This design was run with a modified .lib file in place of the original IHP SG13G2 PDK's. Gate delays, capacitances and power were changed (see the excerpt below), so these are not the results of the original IHP SG13G2. The PDK's .lef, .gds and wire RC files are unchanged.

<file path="config.mk">
export PLATFORM = ihp-sg13g2
export DESIGN_NAME = fir_output_stage
export DESIGN_NICKNAME = d
export VERILOG_FILES = /design/src/rtl/fir_output_stage.sv
export SDC_FILE = /design/constraint.sdc
export NUM_CORES = 1
export LEC_CHECK = 0
export ABC_AREA = 0
export BUFFER_PORTS_ARGS = -buffer_cell sg13g2_buf_2
export CORE_MARGIN = 17
export CORE_UTILIZATION = 50
export CTS_CLUSTER_DIAMETER = 200
export DETAILED_ROUTE_END_ITERATION = 8
export GPL_ROUTABILITY_DRIVEN = 0
export LIB_FILES = /design/modified/sg13g2_stdcell_typ_1p20V_25C.lib
export PLACE_DENSITY = 0.74
export SYNTH_ARGS = -nofsm -noshare
export SYNTH_HDL_FRONTEND = slang
export SYNTH_SLANG_ARGS = --single-unit
</file>
<file path="constraint.sdc">
create_clock -name clk -period 1.2 [get_ports clk]
set_input_delay 0 -clock clk [delete_from_list [all_inputs] [get_ports clk]]
set_output_delay 0 -clock clk [all_outputs]
set_load 0.01 [all_outputs]
</file>
<file path="src/rtl/fir_output_stage.sv">
// fir_output_stage: output stage of the FIR datapath.
// Registers each completed accumulator sum, rounds and rescales it from Q-format,
// saturates it to the sample width, and queues the result in a show-ahead FIFO
// behind a valid/ready handshake.
// Build option FIR_OUT_ROUND_EN: when defined, add 2^(Shift-1) before the
// arithmetic shift (round half toward +inf). When undefined, truncate toward -inf.
module fir_output_stage #(
    parameter int AccWidth    = 38,
    parameter int OutputWidth = 16,
    parameter int Shift       = 15,
    parameter int Depth       = 4
) (
    input  logic                     clk,
    input  logic                     rst,
    input  logic [AccWidth-1:0]      acc_in,
    input  logic                     acc_valid,
    input  logic                     flush,
    input  logic                     clr_ovf,
    output logic [OutputWidth-1:0]   dout,
    output logic                     dout_sat,
    output logic                     dout_valid,
    input  logic                     dout_ready,
    output logic [$clog2(Depth):0]   level,
    output logic                     overflow
);

    localparam int PtrW = $clog2(Depth);
    localparam int LvlW = PtrW + 1;
    localparam logic [LvlW-1:0] DepthLvl = LvlW'(Depth);

    // Saturation bounds, expressed at the full width of the shifted sum.
    localparam logic signed [AccWidth:0] MaxQ =
        {{(AccWidth - OutputWidth + 2){1'b0}}, {(OutputWidth - 1){1'b1}}};
    localparam logic signed [AccWidth:0] MinQ = ~MaxQ;
`ifdef FIR_OUT_ROUND_EN
    localparam logic signed [AccWidth:0] RoundOff =
        {{AccWidth{1'b0}}, 1'b1} << (Shift - 1);
`endif

    // Stage A registers.
    logic                a_valid_q;
    logic [AccWidth-1:0] a_q;

    // Stage B combinational results.
    logic signed [AccWidth:0] sum_b;
    logic signed [AccWidth:0] q_b;
    logic [OutputWidth-1:0]   q_sat_b;
    logic                     sat_b;
    logic [OutputWidth:0]     push_word;

    // FIFO state. Each entry is {sat, sample}.
    logic [OutputWidth:0] mem_q [Depth];
    logic [PtrW-1:0]      wr_ptr_q, wr_ptr_d;
    logic [PtrW-1:0]      rd_ptr_q, rd_ptr_d;
    logic [LvlW-1:0]      level_q, level_d;
    logic                 ovf_q, ovf_d;
    logic [OutputWidth:0] out_q, out_d;

    // FIFO control strobes.
    logic            push, pop, full, accept, drop;
    logic [PtrW-1:0] head_idx;
    logic [OutputWidth:0] head_word;

    // Stage A: capture a completed accumulator sum. Flush discards the strobe.
    always_ff @(posedge clk or negedge rst) begin
        if (!rst) begin
            a_valid_q <= 1'b0;
            a_q       <= '0;
        end else begin
            // NOTE: sequential state uses non-blocking assignments so every
            // register samples its inputs from before the edge.
            a_valid_q <= acc_valid && !flush;
            if (acc_valid) begin
                a_q <= acc_in;
            end
        end
    end

    // Stage B: optional rounding offset, arithmetic shift, then saturation.
    always_comb begin
        // NOTE: every always_comb output gets a default first so no path
        // leaves it unassigned, which would infer a latch.
        q_sat_b = q_b[OutputWidth-1:0];
        sat_b   = 1'b0;
`ifdef FIR_OUT_ROUND_EN
        sum_b = $signed({a_q[AccWidth-1], a_q}) + RoundOff;
`else
        sum_b = $signed({a_q[AccWidth-1], a_q});
`endif
        q_b = sum_b >>> Shift;
        if (q_b > MaxQ) begin
            q_sat_b = {1'b0, {(OutputWidth - 1){1'b1}}};
            sat_b   = 1'b1;
        end else if (q_b < MinQ) begin
            q_sat_b = {1'b1, {(OutputWidth - 1){1'b0}}};
            sat_b   = 1'b1;
        end else begin
            q_sat_b = q_b[OutputWidth-1:0];
        end
        push_word = {sat_b, q_sat_b};
    end

    // FIFO next-state: push/pop arbitration, occupancy, overflow and the next head.
    always_comb begin
        push   = a_valid_q && !flush;
        pop    = (level_q != '0) && dout_ready && !flush;
        full   = (level_q == DepthLvl);
        // A push into a full FIFO is still taken when a pop frees a slot on the same edge.
        accept = push && (!full || pop);
        drop   = push && full && !pop;

        level_d  = level_q;
        wr_ptr_d = wr_ptr_q;
        rd_ptr_d = rd_ptr_q;
        if (flush) begin
            level_d  = '0;
            wr_ptr_d = '0;
            rd_ptr_d = '0;
        end else begin
            if (accept) begin
                wr_ptr_d = wr_ptr_q + PtrW'(1);
            end
            if (pop) begin
                rd_ptr_d = rd_ptr_q + PtrW'(1);
            end
            if (accept && !pop) begin
                level_d = level_q + LvlW'(1);
            end else if (pop && !accept) begin
                level_d = level_q - LvlW'(1);
            end
        end

        // A new drop overrides a clear requested on the same edge.
        if (drop) begin
            ovf_d = 1'b1;
        end else if (clr_ovf) begin
            ovf_d = 1'b0;
        end else begin
            ovf_d = ovf_q;
        end

        // The next head is either a stored entry or the word being written into that slot.
        head_idx = pop ? rd_ptr_q + PtrW'(1) : rd_ptr_q;
        if (accept && (head_idx == wr_ptr_q)) begin
            head_word = push_word;
        end else begin
            head_word = mem_q[head_idx];
        end
        // dout holds its last value while the FIFO is empty.
        out_d = (level_d != '0) ? head_word : out_q;
    end

    // FIFO storage: written only on an accepted push.
    // NOTE: the storage array has no reset; level and the pointers decide
    // which entries are valid, so stale contents are never visible.
    always_ff @(posedge clk) begin
        if (accept) begin
            mem_q[wr_ptr_q] <= push_word;
        end
    end

    // FIFO control registers and registered head output.
    always_ff @(posedge clk or negedge rst) begin
        if (!rst) begin
            wr_ptr_q <= '0;
            rd_ptr_q <= '0;
            level_q  <= '0;
            ovf_q    <= 1'b0;
            out_q    <= '0;
        end else begin
            wr_ptr_q <= wr_ptr_d;
            rd_ptr_q <= rd_ptr_d;
            level_q  <= level_d;
            ovf_q    <= ovf_d;
            out_q    <= out_d;
        end
    end

    assign dout       = out_q[OutputWidth-1:0];
    assign dout_sat   = out_q[OutputWidth];
    assign dout_valid = (level_q != '0);
    assign level      = level_q;
    assign overflow   = ovf_q;

endmodule

</file>
<file path="ihp-sg13g2_excerpts/config.mk">
# From ihp-sg13g2/config.mk (excerpt)
# The design's config.mk overrides what is set with ?=.
export DONT_USE_CELLS += \
sg13g2_lgcp_1 \
sg13g2_sighold \
sg13g2_slgcp_1 \
sg13g2_dfrbp_2
export CORE_MARGIN ?= 17.5
export PLACE_DENSITY ?= 0.65
export MIN_ROUTING_LAYER    ?= Metal2
export MAX_ROUTING_LAYER    ?= Metal5
</file>
<file path="ihp-sg13g2_excerpts/tech.lef">
# From ihp-sg13g2/lef/sg13g2_tech.lef (excerpt)
LAYER Metal1
  TYPE ROUTING ;
  DIRECTION HORIZONTAL ;
  PITCH 0.42 ;
  WIDTH 0.16 ;
END Metal1
LAYER Metal2
  TYPE ROUTING ;
  DIRECTION VERTICAL ;
  PITCH 0.48 ;
  WIDTH 0.20 ;
END Metal2
LAYER Metal3
  TYPE ROUTING ;
  DIRECTION HORIZONTAL ;
  PITCH 0.42 ;
  WIDTH 0.20 ;
END Metal3
LAYER Metal4
  TYPE ROUTING ;
  DIRECTION VERTICAL ;
  PITCH 0.48 ;
  WIDTH 0.20 ;
END Metal4
LAYER Metal5
  TYPE ROUTING ;
  DIRECTION HORIZONTAL ;
  PITCH 0.42 ;
  WIDTH 0.20 ;
END Metal5
# From ihp-sg13g2/lef/sg13g2_stdcell.lef (excerpt)
SITE CoreSite
  CLASS CORE ;
  SIZE 0.48 BY 3.78 ;
END CoreSite
</file>
<file path="ihp-sg13g2_excerpts/setRC.tcl">
# From ihp-sg13g2/setRC.tcl (excerpt)
# kohm/um and pF/um, for estimates until the routed wires are extracted.
set_layer_rc -layer Metal2 -resistance 2.53519E-03 -capacitance 1.69121E-04
set_layer_rc -layer Metal3 -resistance 1.54329E-03 -capacitance 1.82832E-04
set_layer_rc -layer Metal4 -resistance 6.31424E-04 -capacitance 1.66454E-04
set_layer_rc -layer Metal5 -resistance 6.84051E-04 -capacitance 8.57431E-05
set_wire_rc -signal -resistance 2.07259E-03 -capacitance 1.73072E-04
set_wire_rc -clock -resistance 2.48603E-03 -capacitance 1.44812E-04
</file>
<file path="ihp-sg13g2_excerpts/modified/cells.lib">
/* modified .lib: these are not the original PDK's values */
/* Excerpt of the modified library that the flow read. It holds, for a selection of cell families,
   the type with the most instances after synthesis of run 1. It also covers part of the worst setup
   path after layout of run 1. Delay tables are given for some arcs of that path, cut to the rows
   and columns near its slews and loads. Where several tables fit an arc's edges, the slowest sets
   its delay; tables that set no delay on this path are left out. The other tables are samples, cut
   to their first index points. Other cells, attributes and tables are omitted. */
/* /design/modified/sg13g2_stdcell_typ_1p20V_25C.lib (modified) */
library (sg13g2_stdcell_typ_1p20V_25C) {
  delay_model : table_lookup;
  capacitive_load_unit (1,pf);
  leakage_power_unit : "1pW";
  time_unit : "1ns";
  voltage_unit : "1V";
  nom_voltage : 1.2;
  power_lut_template (POWER_7x7ds1) {
    variable_1 : input_transition_time;
    variable_2 : total_output_net_capacitance;
  }
  lu_table_template (TIMING_DELAY_7x7ds1) {
    variable_1 : input_net_transition;
    variable_2 : total_output_net_capacitance;
  }
  power_lut_template (passive_POWER_7x1ds1) {
    variable_1 : input_transition_time;
  }
  cell (sg13g2_a21o_2) {
    area : 14.5152;
    pin (X) {
      direction : "output";
      function : "((A1*A2)+B1)";
      max_capacitance : 0.6;
      timing () {
        related_pin : "A1";
        timing_sense : positive_unate;
        timing_type : combinational;
        when : "!B1";
        cell_fall (TIMING_DELAY_7x7ds1) {
          index_1 ("0.0186, 0.0966, 0.174");
          index_2 ("0.001, 0.0468");
          values ( \
            "0.121976, 0.202027", \
            "0.15422, 0.234696", \
            "0.178197, 0.26025" \
          );
        }
      }
    }
    pin (A1) {
      direction : "input";
      capacitance : 0.00275379;
    }
    pin (A2) {
      direction : "input";
      capacitance : 0.00274776;
    }
    pin (B1) {
      direction : "input";
      capacitance : 0.0026111;
    }
  }
  cell (sg13g2_a21oi_1) {
    area : 9.072;
    cell_leakage_power : 203.769;
    pin (Y) {
      direction : "output";
      function : "!((A1*A2)+B1)";
      max_capacitance : 0.3;
      internal_power () {
        related_pin : "B1";
        rise_power (POWER_7x7ds1) {
          index_1 ("0.0186, 0.0966");
          index_2 ("0.001, 0.0234");
          values ( \
            "0.00191816, 0.00230087", \
            "0.00186732, 0.00208801" \
          );
        }
      }
    }
    pin (A1) {
      direction : "input";
      capacitance : 0.00286322;
    }
    pin (A2) {
      direction : "input";
      capacitance : 0.00289702;
    }
    pin (B1) {
      direction : "input";
      capacitance : 0.00273438;
    }
  }
  cell (sg13g2_and3_1) {
    area : 12.7008;
    cell_leakage_power : 244.926;
    pin (X) {
      direction : "output";
      function : "(A*B*C)";
      max_capacitance : 0.3;
      timing () {
        related_pin : "A";
        timing_sense : positive_unate;
        timing_type : combinational;
        cell_rise (TIMING_DELAY_7x7ds1) {
          index_1 ("0.0186, 0.0966");
          index_2 ("0.001, 0.0234");
          values ( \
            "0.0611323, 0.112545", \
            "0.082756, 0.134516" \
          );
        }
      }
    }
    pin (A) {
      direction : "input";
      capacitance : 0.00213;
    }
    pin (B) {
      direction : "input";
      capacitance : 0.0021121;
    }
    pin (C) {
      direction : "input";
      capacitance : 0.00211888;
    }
  }
  cell (sg13g2_buf_1) {
    area : 7.2576;
    cell_leakage_power : 112.523;
    pin (X) {
      direction : "output";
      function : "A";
      max_capacitance : 0.3;
    }
    pin (A) {
      direction : "input";
      capacitance : 0.00178808;
    }
  }
  cell (sg13g2_buf_4) {
    area : 14.5152;
    pin (X) {
      direction : "output";
      function : "A";
      max_capacitance : 1.2;
      timing () {
        related_pin : "A";
        timing_sense : positive_unate;
        timing_type : combinational;
        cell_rise (TIMING_DELAY_7x7ds1) {
          index_1 ("0.0186, 0.0966");
          index_2 ("0.001, 0.0936");
          values ( \
            "0.0602333, 0.124501", \
            "0.0956777, 0.160951" \
          );
        }
      }
    }
    pin (A) {
      direction : "input";
      capacitance : 0.0029247;
    }
  }
  cell (sg13g2_dfrbpq_1) {
    area : 48.9888;
    cell_leakage_power : 454.359;
    pin (Q) {
      direction : "output";
      function : "IQ";
      max_capacitance : 0.3;
    }
    pin (CLK) {
      direction : "input";
      capacitance : 0.00216035;
      internal_power () {
        rise_power (passive_POWER_7x1ds1) {
          index_1 ("0.0186, 0.0966, 0.174");
          values ( \
            "0.00950025, 0.00916803, 0.00919073" \
          );
        }
      }
    }
    pin (D) {
      direction : "input";
      capacitance : 0.0011073;
    }
    pin (RESET_B) {
      direction : "input";
      capacitance : 0.00396759;
    }
    ff (IQ,IQN) {
      clear : "RESET_B'";
      clocked_on : "CLK";
      next_state : "D";
    }
  }
  cell (sg13g2_dfrbpq_2) {
    area : 50.8032;
    pin (Q) {
      direction : "output";
      function : "IQ";
      max_capacitance : 0.6;
      timing () {
        related_pin : "CLK";
        timing_sense : non_unate;
        timing_type : rising_edge;
        cell_fall (TIMING_DELAY_7x7ds1) {
          index_1 ("0.0186, 0.0966, 0.174");
          index_2 ("0.001, 0.0468");
          values ( \
            "0.165128, 0.226877", \
            "0.202329, 0.264007", \
            "0.227391, 0.289064" \
          );
        }
      }
    }
    pin (CLK) {
      direction : "input";
      capacitance : 0.00216767;
    }
    pin (D) {
      direction : "input";
      capacitance : 0.00111016;
    }
    pin (RESET_B) {
      direction : "input";
      capacitance : 0.00400196;
    }
    ff (IQ,IQN) {
      clear : "RESET_B'";
      clocked_on : "CLK";
      next_state : "D";
    }
  }
  cell (sg13g2_inv_1) {
    area : 5.4432;
    cell_leakage_power : 93.8748;
    pin (Y) {
      direction : "output";
      function : "!(A)";
      max_capacitance : 0.3;
    }
    pin (A) {
      direction : "input";
      capacitance : 0.00240866;
    }
  }
  cell (sg13g2_inv_2) {
    area : 7.2576;
    pin (Y) {
      direction : "output";
      function : "!(A)";
      max_capacitance : 0.6;
      timing () {
        related_pin : "A";
        timing_sense : negative_unate;
        timing_type : combinational;
        cell_fall (TIMING_DELAY_7x7ds1) {
          index_1 ("0.0966, 0.174");
          index_2 ("0.001, 0.0468, 0.078");
          values ( \
            "0.0280588, 0.0961442, 0.127133", \
            "0.035229, 0.123976, 0.160402" \
          );
        }
      }
    }
    pin (A) {
      direction : "input";
      capacitance : 0.0047669;
    }
  }
  cell (sg13g2_mux2_1) {
    area : 18.144;
    cell_leakage_power : 371.972;
    pin (X) {
      direction : "output";
      function : "(!S*A0)+(S*A1)";
      max_capacitance : 0.3;
      timing () {
        related_pin : "A1";
        timing_sense : positive_unate;
        timing_type : combinational;
        cell_fall (TIMING_DELAY_7x7ds1) {
          index_1 ("0.0186, 0.0966, 0.174");
          index_2 ("0.001, 0.0234, 0.039");
          values ( \
            "0.0882641, 0.156309, 0.190449", \
            "0.117094, 0.186038, 0.220356", \
            "0.138956, 0.209833, 0.244401" \
          );
        }
      }
      internal_power () {
        related_pin : "S";
        rise_power (POWER_7x7ds1) {
          index_1 ("0.0186, 0.0966");
          index_2 ("0.001, 0.0234, 0.039");
          values ( \
            "0.00526453, 0.00548527, 0.00550122", \
            "0.00521155, 0.0054211, 0.00545498" \
          );
        }
      }
    }
    pin (A0) {
      direction : "input";
      capacitance : 0.00255811;
    }
    pin (A1) {
      direction : "input";
      capacitance : 0.00265384;
    }
    pin (S) {
      direction : "input";
      capacitance : 0.00464629;
    }
  }
  cell (sg13g2_nand2_1) {
    area : 7.2576;
    cell_leakage_power : 82.0581;
    pin (Y) {
      direction : "output";
      function : "!(A*B)";
      max_capacitance : 0.3;
    }
    pin (A) {
      direction : "input";
      capacitance : 0.00225103;
    }
    pin (B) {
      direction : "input";
      capacitance : 0.00232293;
    }
  }
  cell (sg13g2_nand2_2) {
    area : 10.8864;
    pin (Y) {
      direction : "output";
      function : "!(A*B)";
      max_capacitance : 0.6;
      timing () {
        related_pin : "B";
        timing_sense : negative_unate;
        timing_type : combinational;
        cell_rise (TIMING_DELAY_7x7ds1) {
          index_1 ("0.0186, 0.0966");
          index_2 ("0.0468, 0.078");
          values ( \
            "0.0686468, 0.101676", \
            "0.101463, 0.1355" \
          );
        }
      }
    }
    pin (A) {
      direction : "input";
      capacitance : 0.00436146;
    }
    pin (B) {
      direction : "input";
      capacitance : 0.00445624;
    }
  }
  cell (sg13g2_nor2_1) {
    area : 7.2576;
    cell_leakage_power : 135.995;
    pin (Y) {
      direction : "output";
      function : "!(A+B)";
      max_capacitance : 0.3;
    }
    pin (A) {
      direction : "input";
      capacitance : 0.0026758;
    }
    pin (B) {
      direction : "input";
      capacitance : 0.00256877;
    }
  }
  cell (sg13g2_nor3_2) {
    area : 16.3296;
    pin (Y) {
      direction : "output";
      function : "!(A+B+C)";
      max_capacitance : 0.6;
      timing () {
        related_pin : "A";
        timing_sense : negative_unate;
        timing_type : combinational;
        cell_rise (TIMING_DELAY_7x7ds1) {
          index_1 ("0.0186, 0.0966, 0.174");
          index_2 ("0.001, 0.0468");
          values ( \
            "0.0830863, 0.32667", \
            "0.11292, 0.359226", \
            "0.130632, 0.385094" \
          );
        }
      }
    }
    pin (A) {
      direction : "input";
      capacitance : 0.00506853;
    }
    pin (B) {
      direction : "input";
      capacitance : 0.00506158;
    }
    pin (C) {
      direction : "input";
      capacitance : 0.00490323;
    }
  }
  cell (sg13g2_o21ai_1) {
    area : 9.072;
    cell_leakage_power : 164.632;
    pin (Y) {
      direction : "output";
      function : "!((A1+A2)*B1)";
      max_capacitance : 0.3;
      timing () {
        related_pin : "A1";
        timing_sense : negative_unate;
        timing_type : combinational;
        cell_rise (TIMING_DELAY_7x7ds1) {
          index_1 ("0.0186, 0.0966");
          index_2 ("0.001, 0.0234, 0.039");
          values ( \
            "0.0561469, 0.187847, 0.278027", \
            "0.0800926, 0.215067, 0.305484" \
          );
        }
      }
    }
    pin (A1) {
      direction : "input";
      capacitance : 0.00340527;
    }
    pin (A2) {
      direction : "input";
      capacitance : 0.00337401;
    }
    pin (B1) {
      direction : "input";
      capacitance : 0.00324173;
    }
  }
  cell (sg13g2_or2_1) {
    area : 9.072;
    cell_leakage_power : 93.0649;
    pin (X) {
      direction : "output";
      function : "(A+B)";
      max_capacitance : 0.3;
      timing () {
        related_pin : "A";
        timing_sense : positive_unate;
        timing_type : combinational;
        cell_rise (TIMING_DELAY_7x7ds1) {
          index_1 ("0.0186, 0.0966");
          index_2 ("0.001, 0.0234, 0.039");
          values ( \
            "0.040584, 0.0880855, 0.119357", \
            "0.0673419, 0.11522, 0.14653" \
          );
        }
      }
    }
    pin (A) {
      direction : "input";
      capacitance : 0.00234531;
    }
    pin (B) {
      direction : "input";
      capacitance : 0.00218226;
    }
  }
  cell (sg13g2_tiehi) {
    area : 7.2576;
    cell_leakage_power : 55.7435;
    pin (L_HI) {
      direction : "output";
      function : "1";
    }
  }
  cell (sg13g2_xnor2_1) {
    area : 14.5152;
    cell_leakage_power : 253.197;
    pin (Y) {
      direction : "output";
      function : "!(A^B)";
      max_capacitance : 0.3;
      timing () {
        related_pin : "A";
        timing_sense : non_unate;
        timing_type : combinational;
        cell_rise (TIMING_DELAY_7x7ds1) {
          index_1 ("0.0186, 0.0966");
          index_2 ("0.001, 0.0234, 0.039");
          values ( \
            "0.0342695, 0.117441, 0.174099", \
            "0.0516208, 0.137707, 0.194594" \
          );
        }
      }
    }
    pin (A) {
      direction : "input";
      capacitance : 0.00612775;
    }
    pin (B) {
      direction : "input";
      capacitance : 0.00554626;
    }
  }
}
</file>
# results with the modified .lib
-- The excerpt's cells in the synthesized netlist of run 1
- instances and area (cell type ; count ; area of all instances (um^2)):
    dfrbpq_1 ; 117 ; 5731.7
    mux2_1 ; 97 ; 1760.0
    a21oi_1 ; 71 ; 644.1
    o21ai_1 ; 69 ; 626.0
    nand2_1 ; 68 ; 493.5
    buf_1 ; 29 ; 210.5
    nor2_1 ; 21 ; 152.4
    nor3_2 ; 3 ; 49.0
    buf_4 ; 3 ; 43.5
    xnor2_1 ; 3 ; 43.5
    or2_1 ; 3 ; 27.2
    inv_1 ; 3 ; 16.3
    and3_1 ; 2 ; 25.4
    a21o_2 ; 1 ; 14.5
    nand2_2 ; 1 ; 10.9
    inv_2 ; 1 ; 7.3
    tiehi ; 1 ; 7.3
    types not in the excerpt (21) ; 116 ; 1577.9
    all cells ; 609 ; 11441.0

-- Slew, load and delay along the final worst setup path of run 1
Loads are pin plus wire capacitance. Wire resistance can move a delay away from a plain table lookup.
- kind: reg-to-reg
- clock arrival at the launching flip-flop: 0.2706 ns
- arcs (cell type ; timing arc ; edge in and out ; input wire delay (ns) ; input slew (ns) ; fanout ; load (pF) ; arc delay (ns) ; output arrival (ns)):
    dfrbpq_2 ; CLK->Q ; rise->fall ; 0.0000 ; 0.0190 ; 2 ; 0.0127 ; 0.1810 ; 0.4517
    nor3_2 ; A->Y ; fall->rise ; 0.0001 ; 0.0324 ; 2 ; 0.0157 ; 0.1666 ; 0.6184
    inv_2 ; A->Y ; rise->fall ; 0.0002 ; 0.1550 ; 3 ; 0.0106 ; 0.0509 ; 0.6695
    a21o_2 ; A1->X ; fall->fall ; 0.0001 ; 0.0352 ; 2 ; 0.0116 ; 0.1474 ; 0.8170
    buf_8 ; A->X ; fall->fall ; 0.0000 ; 0.0442 ; 3 ; 0.0185 ; 0.0692 ; 0.8863
    nand2_2 ; B->Y ; fall->rise ; 0.0001 ; 0.0197 ; 8 ; 0.0477 ; 0.0691 ; 0.9555
    buf_4 ; A->X ; rise->rise ; 0.0007 ; 0.0805 ; 5 ; 0.0337 ; 0.1112 ; 1.0673
    mux2_1 ; S->X ; rise->fall ; 0.0005 ; 0.0428 ; 1 ; 0.0063 ; 0.1498 ; 1.2176
    mux2_1 ; A1->X ; fall->fall ; 0.0001 ; 0.0415 ; 1 ; 0.0058 ; 0.1114 ; 1.3291
    mux2_1 ; A0->X ; fall->fall ; 0.0001 ; 0.0389 ; 1 ; 0.0040 ; 0.1050 ; 1.4342
- arrival time: 1.4342 ns
- data required time: 1.3546 ns
- path slack: -0.0797 ns

# results with the modified .lib
==> results of run 1 <==
==> synth_stat cells (9+ instances only) <==
master / instances
o21ai_1: 69
mux2_1: 97
nand2_1: 68
nor2_1: 21
buf_2: 9
buf_8: 10
nor2b_1: 10
a21o_1: 16
a21oi_1: 71
nor2b_2: 12
dfrbpq_1: 117
nand4_1: 18
buf_1: 29
a22oi_1: 17
==> worst paths after layout <==
kind                                              from                      to  slack, ns  cells after the start
max in group asynchronous                          rst     a_q[16]$_DFFE_PN0P_       0.51                      4
worst min register to register  mem_q[1][12]$_DFFE_PP_  mem_q[1][12]$_DFFE_PP_       0.26                      2
worst max-delay path                level[1]$_DFF_PN0_    out_q[6]$_DFFE_PN0P_      -0.08                      9
min in group asynchronous                          rst    out_q[2]$_DFFE_PN0P_       0.27                      2
worst min-delay path                         acc_valid     a_valid_q$_DFF_PN0_       0.09                      3
worst max register to register      level[1]$_DFF_PN0_    out_q[6]$_DFFE_PN0P_      -0.08                      9
==> what timing repair did <==
action / CTS / global route
gates resized for setup: 33 / 68
pin swaps: 7 / 36
hold buffers: 27 / 0
endpoints found under the hold margin: 34 / 0
cloned: 0 / 0
setup endpoints to repair: 30 / 82
setup buffers: 6 / 19
==> worst max-delay path, delay by kind of cell (launching register included) <==
| family | cells | cell delay, ns |
|---|---|---|
| flip-flops | 1 | 0.18 |
| AND/OR/NAND/NOR | 2 | 0.24 |
| multiplexers | 3 | 0.37 |
| buffers and inverters | 3 | 0.23 |
| AO/OA/AOI/OAI | 1 | 0.15 |
==> flip-flops by register name, indices dropped and copies added, names as in the netlist <==
signal and cells:
out_q 17, a_valid_q 1, overflow 1, level 3
mem_q 68, rd_ptr_q 2, a_q 23, wr_ptr_q 2
==> placed cells by master (no fill, tap or decap), types with 17 or more instances in the layout <==
cell,n
a21oi_1,52
a21oi_2,20
a22oi_1,17
buf_1,86
buf_16,19
buf_2,84
buf_8,46
dfrbpq_1,111
dlygate4sd3_1,27
mux2_1,97
nand2_1,68
nand4_1,18
nor2_1,18
o21ai_1,69
tiehi,68
==> final cells by class <==
class | count | area, um2 | share of cell area, %
repair buffers | 219 | 2357 | 15.44
tie cells | 68 | 493.5 | 3.233
multi-input cells | 431 | 5073 | 33.23
clock buffers | 49 | 1504 | 9.854
inverters | 5 | 34.47 | 0.2258
flip-flops and latches | 117 | 5743 | 37.62
clock inverters | 11 | 59.88 | 0.3923
==> where the power goes <==
part           switching (mW)  total, mW  internal (mW)
Combinational           0.777       1.41          0.636
Sequential              0.305       5.63           5.33
Clock                    1.36       4.33           2.96
Total                    2.44       11.4           8.93
==> metal layers <==
layer   global-route usage [%]  vias to the layer above
Metal1                       -                     2770
Metal4                  0.6400                        3
Metal3                   13.55                      252
Metal5                       0                        -
Metal2                   27.12                     2618
==> kinds of logic after synthesis <==
group,count (synthesis),synth area share [%]
AO/OA/AOI/OAI,177,15.00
XOR/XNOR,3,0.3806
buffers and inverters,60,6.883
flip-flops,117,50.10
multiplexers,98,15.56
other,1,0.06344
AND/OR/NAND/NOR,153,12.02
==> results.md, run 1 <==
- Layout Cells excl Fill: 900
- Total Routing Usage GR: just under 10%
- Sum Neg Setup Slack: -1.256 ns
- Area delta synth->final: 33.41%
- Routed Antenna Nets: 0
- Setup WS post-layout: -0.07966 ns
- TritonCTS clock tree: built
- P_leak: 597.1 nW
- Initial Util: between 50% and 60%
- Vias in the first global route: roughly 5600
- Largest net degree at the start of global routing: 17
- Initial DRC Count: roughly 420
- Router iterations before antenna repair: 4
- Area share of the largest cell type after synthesis: roughly 50%
- GR Overflow Total: 0
- Number of synthesized register bits: ~120
- Die width: between 150 and 200 um
- Post-DP Area: 0.01255 mm2
- Synthesized area: around 0.011 mm2
- Port bufs: 50
- RSZ-0062 raised after global routing: true
- Vias per cell: 6.270
- Share of layout cells above drive strength 1: 25.33%
- # Taps: 0
- Hold WC Path Type: in2reg
- First-pass GRT wire length: between 30000 and 40000 um
- Core Region: 0.02222 mm2
- Pwr dens: 745.1 mW/mm2
- Failing checks: max-fanout violations, negative setup slack
- Post-Syn Instances: ~610
- Sink Count: ~120
- WP data arrival: approximately 1.4 ns
- CP Capture Type: flop
- WL Metal3: between 9000 and 10000 um
- Die area: approximately 0.034 mm2
- Top Metal Used: Metal5
- Status: complete, but fails checks
- HPWL Detailed: roughly 18000 um
- Max-slew violation count: 0
- F_max: 781.5 MHz
- Filler cells: 935
- Final core utilization: roughly 69%
- Primary FF master, synth: dfrbpq_1
- Row count: 39
- Final WL: ~25000 um
- I/O pin total: between 60 and 70
- Slowest stage delay, CP: 0.18 ns
- Critical-path top delay cell: dfrbpq_2
- Worst setup path class: reg2reg
- Critical Path Fanout Max: 8
- Worst EP required: 1.35 ns
- Cell taking the most area after synthesis: dfrbpq_1
- Seq/Total Area, Yosys: between 50 and 60%
- Pre-CTS setup slack: -0.1130 ns
- Startpoint class of the critical path: flop
- CP most frequent cell: mux2_1
- Final setup viols: 24
- Top cells by area, synth: dfrbpq_1 (50%), mux2_1 (15%), a21oi_1 (5.6%)
- DRT Metal2 WL: 14040 um
- Min Tclk post-route: roughly 1.3 ns
- Library cells used by synthesis: 38
- CTS buffer count: 49
- Max-fanout violation count: 1
- Vias: roughly 5600
- Worst clock skew: 0.004993 ns
- WL Metal4: about 1600 um
- Die Y: roughly 190 um
- Max-Slew Margin vs Limit: roughly nine tenths
- Design Power: around 11 mW
- Inst Count DP: 789
- Clk buf depth: 3
- Design Area, Final: ~0.015 mm2
- Worst Max-Slew Pin Slew: between 0.2 and 0.25 ns
- Endpoints failing hold: 0
- Worst path cell trace: nor3_2 > inv_2 > a21o_2 > buf_8 > nand2_2 > buf_4 > mux2_1 > mux2_1 > mux2_1
- Yosys Warn Count: 1
- Synthesized area per cell: 18.79 um2
- Diode count: 0
- H-tree levels: 5
- Drc violations: 0
- Maxcap violations: 0
- Hold Worst Slack: approximately 0.088 ns
- Post-DR wirelength/cell: 28.31 um
- VDD IR max: between 9 and 10 mV
- Clock Tree Root: buf_8
- Worst-path clk slew: ~0.020 ns
- Nets: roughly 940
- Worst-skew pair later-pin latency: approximately 0.27 ns
- Part of the cycle the worst path needs: 106.6%
- Initial antenna violation count: 0
No activity file was read; power rests on OpenSTA's default activity.
==> inputs of run 2 (changes only) <==
- CORE_UTILIZATION: 50 -> 45
- PLACE_DENSITY: 0.74 -> not set
- clock period: 1.2 -> 1.65 ns (I/O delays scaled with it)
# results with the modified .lib
==> results.md, run 2 (same netlist as run 1, synthesis figures left out) <==
- Worst EP required: 1.81 ns (+0.46 ns)
- WP buf/inv: 2 (-1)
- Die area: 0.03742 mm2 (+9.0%)
- Share of layout cells above drive strength 1: 14.90% (-10 points)
- Clock Tree Root: buf_8
- Worst path cell trace: nor3_2 > inv_2 > a21o_2 > and3_1 > o21ai_1 > buf_1 > mux2_1 > mux2_1
- Comb power frac: 10.9% (-1.5 points)
- Max-Slew Margin vs Limit: 86.45% (-5.5 points)
- Post-CTS resize count: 0 (-100%)
- Failing checks: max-fanout violations
- # Taps: 0 (unchanged)
- Post-DR wirelength/cell: 25.85 um (-8.7%)
- Commonest non-fill, non-tap cells in the layout: dfrbpq_1 (117), mux2_1 (97), buf_1 (76)
- Hold Worst Slack: 0.08034 ns (-0.007279 ns)
- Biggest regs: mem_q: 68 flops, a_q: 23 flops, out_q: 17 flops
- Slowest stage delay, CP: 0.23 ns (+0.05 ns)
- Internal power: 6.430 mW (-28%)
- First-pass GRT wire length: 34790 um (-11%)
- Initial Util: 46.47% (-5.0 points)
- Pre-CTS setup slack: 0.1375 ns (+0.2505 ns)
- Routed Antenna Nets: 0 (unchanged)
- Net switching power: 1.636 mW (-33%)
- Sw Share: 20.28% (-1.2 points)
- WP data arrival: 1.68 ns (+0.25 ns)
- Endpoints failing hold: 0 (unchanged)
- Status: complete, but fails checks
- F_max: 658.4 MHz (-16%)
- Hold Path End: a_q[25]$_DFFE_PN0P_
- Worst-path clk slew: 0.02 ns (about the same)
- Drc violations: 0 (unchanged)
- Worst setup path class: reg2reg
- Most flop-heavy register: mem_q
- Post-CTS Setup Bufs: 0 (-6)
- Die width: 193.5 um (+4.4%)
- Reg2reg path depth: 8 (-1)
- Worst-skew pair later-pin latency: 0.28 ns (about the same)
- Initial DRC Count: 345 (-17%)
- Max-slew violation count: 0 (unchanged)
- Sum Neg Setup Slack: 0 ns (+1.256 ns)
- FF-to-FF Start: level[2]$_DFF_PN0_
- Initial antenna violation count: 0 (unchanged)
- Router iterations before antenna repair: 4 (unchanged)
- CTS Hold Buffers Added: 30 (+11%)
- Nets: 874 (-6.5%)
- CP most frequent cell: mux2_1
- Min-Delay Startpoint: acc_valid
- Worst R2R Setup Slack: 0.13 ns (+0.21 ns)
- Row count: 41 (+5.1%)
- Vias: 5008 (-11%)
- CP Capture Type: flop
- Vias per cell: 5.969 (-4.8%)
- Final setup viols: 0 (-100%)
- Total Routing Usage GR: 8.106% (-1.8 points)
- Pwr dens: 565.7 mW/mm2 (-24%)
- Min Tclk post-route: 1.519 ns (+0.2393 ns)
- Max-fanout violation count: 1 (unchanged)
- Startpoint class of the critical path: flop
- GR Overflow Total: 0 (unchanged)
- Sink Count: 117 (unchanged)
- Diode count: 0 (unchanged)
- P_leak: 758.3 nW (+27%)
- End of the worst register-to-register path: out_q[0]$_DFFE_PN0P_
- CTS buffer count: 49 (unchanged)
- H-tree levels: 5 (unchanged)
- Commonest non-fill, non-tap cell in the layout: dfrbpq_1
- Critical-path top delay cell: dfrbpq_1
- Critical Path Fanout Max: 8 (unchanged)
- Part of the cycle the worst path needs: 92.06% (-15 points)
- HPWL Detailed: 15830 um (-9.9%)
- Maxcap violations: 0 (unchanged)
- Clk buf depth: 3 (unchanged)
- Hold path depth: 3 (unchanged)
- Core Region: 0.02462 mm2 (+11%)
- VDD IR max: 5.452 mV (-41%)
- I/O pin total: 66 (unchanged)
- Setup WS post-layout: 0.1311 ns (+0.2107 ns)
- Final WL: 21690 um (-15%)
- Sequential power share: 50.4% (+0.9 points)
- Area delta synth->final: 24.63%
- Crit path max-delay family: compound AO/OA/AOI/OAI gates
- Vias in the first global route: 5250 (-5.8%)
- RSZ-0062 raised after global routing: false
- TritonCTS clock tree: built
- Max FFs per register: 68 (unchanged)
- Worst clock skew: 0.01166 ns (+0.006668 ns)
- Worst Max-Slew Pin Slew: 0.3398 ns (+0.1379 ns)
- Die Y: 193.5 um (+4.4%)
- Hold WC Path Type: in2reg
- Clock power share: 38.6% (+0.6 points)
- Port bufs: 50 (unchanged)
- Largest net degree at the start of global routing: 17 (unchanged)
-- run 2: worst max path at each step --
stage	from	end	slack [ns]	cells past startpoint
floorplan	level[2]$_DFF_PN0_	out_q[2]$_DFFE_PN0P_	0.38	10
global placement	level[2]$_DFF_PN0_	out_q[15]$_DFFE_PN0P_	0.18	8
detailed placement	level[2]$_DFF_PN0_	out_q[0]$_DFFE_PN0P_	0.14	8
CTS	level[2]$_DFF_PN0_	out_q[13]$_DFFE_PN0P_	0.13	8
global route	level[2]$_DFF_PN0_	out_q[0]$_DFFE_PN0P_	0.03	8
finish	level[2]$_DFF_PN0_	out_q[0]$_DFFE_PN0P_	0.13	8
-- run 2: cell type report --
cell class	count	area (um2)
fill	1290	10360
sequential	117	5732
multi-input combinational	431	4915
timing repair buffer	158	1520
clock buffer	49	1504
tie	68	493.5
clock inverter	11	59.88
inverter	5	34.47
-- run 2: stage by stage --
stage                     util [%]  total power, mW  instances  instance area [um2]
after CTS                    57.84            8.105        838                14240
final                        57.91            8.067        839                14260
after global placement       49.50            4.895        748                12190
after detailed placement     49.50            4.932        748                12190
after floorplan                  -            4.582        676                11930
after global routing         57.91            8.408        839                14260
-- run 2: power by group through the flow --
stage | combinational, mW | sequential [mW] | clock (mW)
4_1_cts | 0.890 | 4.07 | 3.14
6_report | 0.880 | 4.07 | 3.12
5_1_grt | 0.998 | 4.12 | 3.30
3_3_place_gp | 0.824 | 4.07 | 0
2_1_floorplan | 0.518 | 4.06 | 0
3_5_place_dp | 0.849 | 4.08 | 0
-- run 2: tightest hold or removal path, delay by kind of cell --
kind	cells	cell delay, ns
buf+inv	2	0.20
mux	1	0.09
-- run 2: routing by layer --
| metal | vias to the layer above | wire [um] | GRT usage (%) |
|---|---|---|---|
| Metal1 | 2638 | - | - |
| Metal2 | 2303 | 12340 | 21.25 |
| Metal3 | 67 | 8984 | 12.10 |
| Metal4 | 0 | 367 | 0.07135 |
| Metal5 | - | 0 | 0 |
==> inputs of run 3 (changes only) <==
- ABC_AREA: 0 -> 1
- PLACE_DENSITY: not set -> 0.65
# results with the modified .lib
==> results.md, run 3 <==
- Final core utilization: 59.87% (+2.0 points)
- Most frequent cell after synthesis: nand2_1
- Biggest regs: mem_q: 68 flops, a_q: 23 flops, out_q: 17 flops
- VDD IR max: 22.80 mV (+320%)
- Clk buf depth: 3 (unchanged)
- Worst-path clk slew: 0.02 ns (about the same)
- Library cells used by synthesis: 18 (-53%)
- Synthesized area per cell: 15.16 um2 (-19%)
- Critical Path Fanout Max: 8 (unchanged)
- Min Tclk post-route: 1.349 ns (-0.1695 ns)
- Design Power: 8.450 mW (+4.8%)
- RSZ-0062 raised after global routing: false
- Worst clock skew: 0.002858 ns (-0.008802 ns)
- Router iterations before antenna repair: 4 (unchanged)
- Area share of the largest cell type after synthesis: 53.33% (+3.2 points)
- Hold WC Path Type: in2reg
- Critical-path top delay cell: dfrbpq_1
- Commonest non-fill, non-tap cells in the layout: nand2_1 (203), dfrbpq_1 (117), nand3_1 (86)
- I/O pin total: 66 (unchanged)
- Post-DR wirelength/cell: 22.37 um (-13%)
- Primary FF master, synth: dfrbpq_1
- CP Capture Type: flop
- Worst EP required: 1.81 ns (about the same)
- Share of layout cells above drive strength 1: 12.22% (-2.7 points)
- Vias in the first global route: 5318 (+1.3%)
- Initial DRC Count: 315 (-8.7%)
- Port bufs: 50 (unchanged)
- Worst-skew pair later-pin latency: 0.27 ns (about the same)
- Die Y: 188.6 um (-2.5%)
- Filler cells: 1228 (-4.8%)
- Pwr dens: 605.9 mW/mm2 (+7.1%)
- Worst Max-Slew Pin Slew: 0.2374 ns (-0.1024 ns)
- Slowest stage delay, CP: 0.22 ns (about the same)
- Routed Antenna Nets: 0 (unchanged)
- HPWL Detailed: 15310 um (-3.3%)
- Failing checks: max-fanout violations
- Part of the cycle the worst path needs: 81.78% (-10 points)
- Post-CTS resize count: 0 (unchanged)
- P_leak: 669.9 nW (-12%)
- Max-Slew Margin vs Limit: 90.53% (+4.1 points)
- Drc violations: 0 (unchanged)
- Endpoints failing hold: 0 (unchanged)
- # Taps: 0 (unchanged)
- CTS buffer count: 49 (unchanged)
- Final WL: 21050 um (-2.9%)
- Sink Count: 117 (unchanged)
- Initial antenna violation count: 0 (unchanged)
- Cell taking the most area after synthesis: dfrbpq_1
- Post-CTS Setup Bufs: 0 (unchanged)
- Largest net degree at the start of global routing: 17 (unchanged)
- Pre-CTS setup slack: 0.2922 ns (+0.1547 ns)
- Max-fanout violation count: 1 (unchanged)
- Worst setup path class: reg2reg
- Setup WS post-layout: 0.3006 ns (+0.1695 ns)
- Commonest cells in the netlist: nand2_1 (203), dfrbpq_1 (117), nand3_1 (86)
- Commonest non-fill, non-tap cell in the layout: nand2_1
- Clock Tree Root: buf_8
- Die area: 0.03555 mm2 (-5.0%)
- Nets: 976 (+12%)
- Number of synthesized register bits: 117 (unchanged)
- Diode count: 0 (unchanged)
- Post-Syn Instances: 709 (+16%)
- First-pass GRT wire length: 34410 um (-1.1%)
- F_max: 741.1 MHz (+13%)
- Yosys Warn Count: 1 (unchanged)
- Seq/Total Area, Yosys: 53.33% (+3.2 points)
- Die width: 188.6 um (-2.5%)
- Total Routing Usage GR: 8.233% (+0.13 points)
- Max-slew violation count: 0 (unchanged)
- Core Region: 0.02330 mm2 (-5.4%)
- Maxcap violations: 0 (unchanged)
- GR Overflow Total: 0 (unchanged)
- Startpoint class of the critical path: flop
- Area delta synth->final: 29.76%
- Worst path cell trace: inv_2 > nand3_1 > nand4_1 > xnor2_1 > xnor2_1 > buf_1 > nand3_1 > nand2_1 > nand2_1 > nand2_2
- Row count: 40 (-2.4%)
- H-tree levels: 5 (unchanged)
- CTS Hold Buffers Added: 37 (+23%)
- Vias per cell: 5.444 (-8.8%)
- WP data arrival: 1.51 ns (-0.17 ns)
- Top cells by area, synth: dfrbpq_1 (53%), nand2_1 (14%), nand3_1 (7.3%)
- Max FFs per register: 68 (unchanged)
- Most flop-heavy register: mem_q
- Initial Util: 46.14% (-0.33 points)
- Final setup viols: 0 (unchanged)
- Sum Neg Setup Slack: 0 ns (unchanged)
- TritonCTS clock tree: built
- Status: complete, but fails checks
- Vias: 5123 (+2.3%)
- Synthesized area: 0.01075 mm2 (-6.1%)
## run 3: worst paths after layout
path,start,end,slack [ns],depth (start not counted)
worst max-delay path,level[0]$_DFF_PN0_,out_q[13]$_DFFE_PN0P_,0.30,10
worst min-delay path,dout_ready,rd_ptr_q[0]$_DFF_PN0_,0.04,5
worst max register to register,level[0]$_DFF_PN0_,out_q[13]$_DFFE_PN0P_,0.30,10
worst min register to register,mem_q[3][11]$_DFFE_PP_,mem_q[3][11]$_DFFE_PP_,0.26,2
max in group asynchronous,rst,out_q[12]$_DFFE_PN0P_,0.96,5
min in group asynchronous,rst,a_q[35]$_DFFE_PN0P_,0.21,2
## run 3: routing by layer
layer | vias up | global-route usage (%) | wire length [um]
Metal1 | 2782 | - | -
Metal2 | 2263 | 22.29 | 12390
Metal3 | 78 | 11.88 | 8342
Metal4 | 0 | 0 | 321
Metal5 | - | 0 | 0
## run 3: stage by stage
step | cell area, um2 | hold WS (ns) | instances
2_1_floorplan | 11230 | 0.08315 | 776
3_3_place_gp | 11780 | 0.1385 | 844
3_5_place_dp | 11780 | 0.1388 | 844
4_1_cts | 13950 | 0.001543 | 941
5_1_grt | 13950 | 0.03563 | 941
6_report | 13950 | 0.03591 | 941
## run 3: area by class of cell
class	instances	area [um2]	area share [%]
multi-input cells	477	4242	30.41
clock inverters	11	59.88	0.4293
inverters	60	328.4	2.355
tie cells	68	493.5	3.538
clock buffers	49	1504	10.78
repair buffers	159	1588	11.38
flip-flops and latches	117	5732	41.10
## run 3: kinds of logic (layout without fill, tap and decap cells)
family,count (synthesis),after routing,synth area share (%)
mux,17,17,2.870
buf+inv,114,279,7.140
flops,117,117,53.33
xor+xnor,3,3,0.4051
compound gates,79,79,6.668
simple gates,378,378,29.52
other cells,1,68,0.06752
## run 3: worst max-delay path: cells and delay by family, from the launching register on
kind / cells / cell delay, ns
xor gates and xnor gates: 2 / 0.43
buffers and inverters: 2 / 0.20
and+or+nand+nor: 6 / 0.40
DFF: 1 / 0.22
## run 3: power by group
group | switching [mW] | internal, mW
Combinational | 0.744 | 0.479
Sequential | 0.165 | 3.96
Clock | 0.949 | 2.16
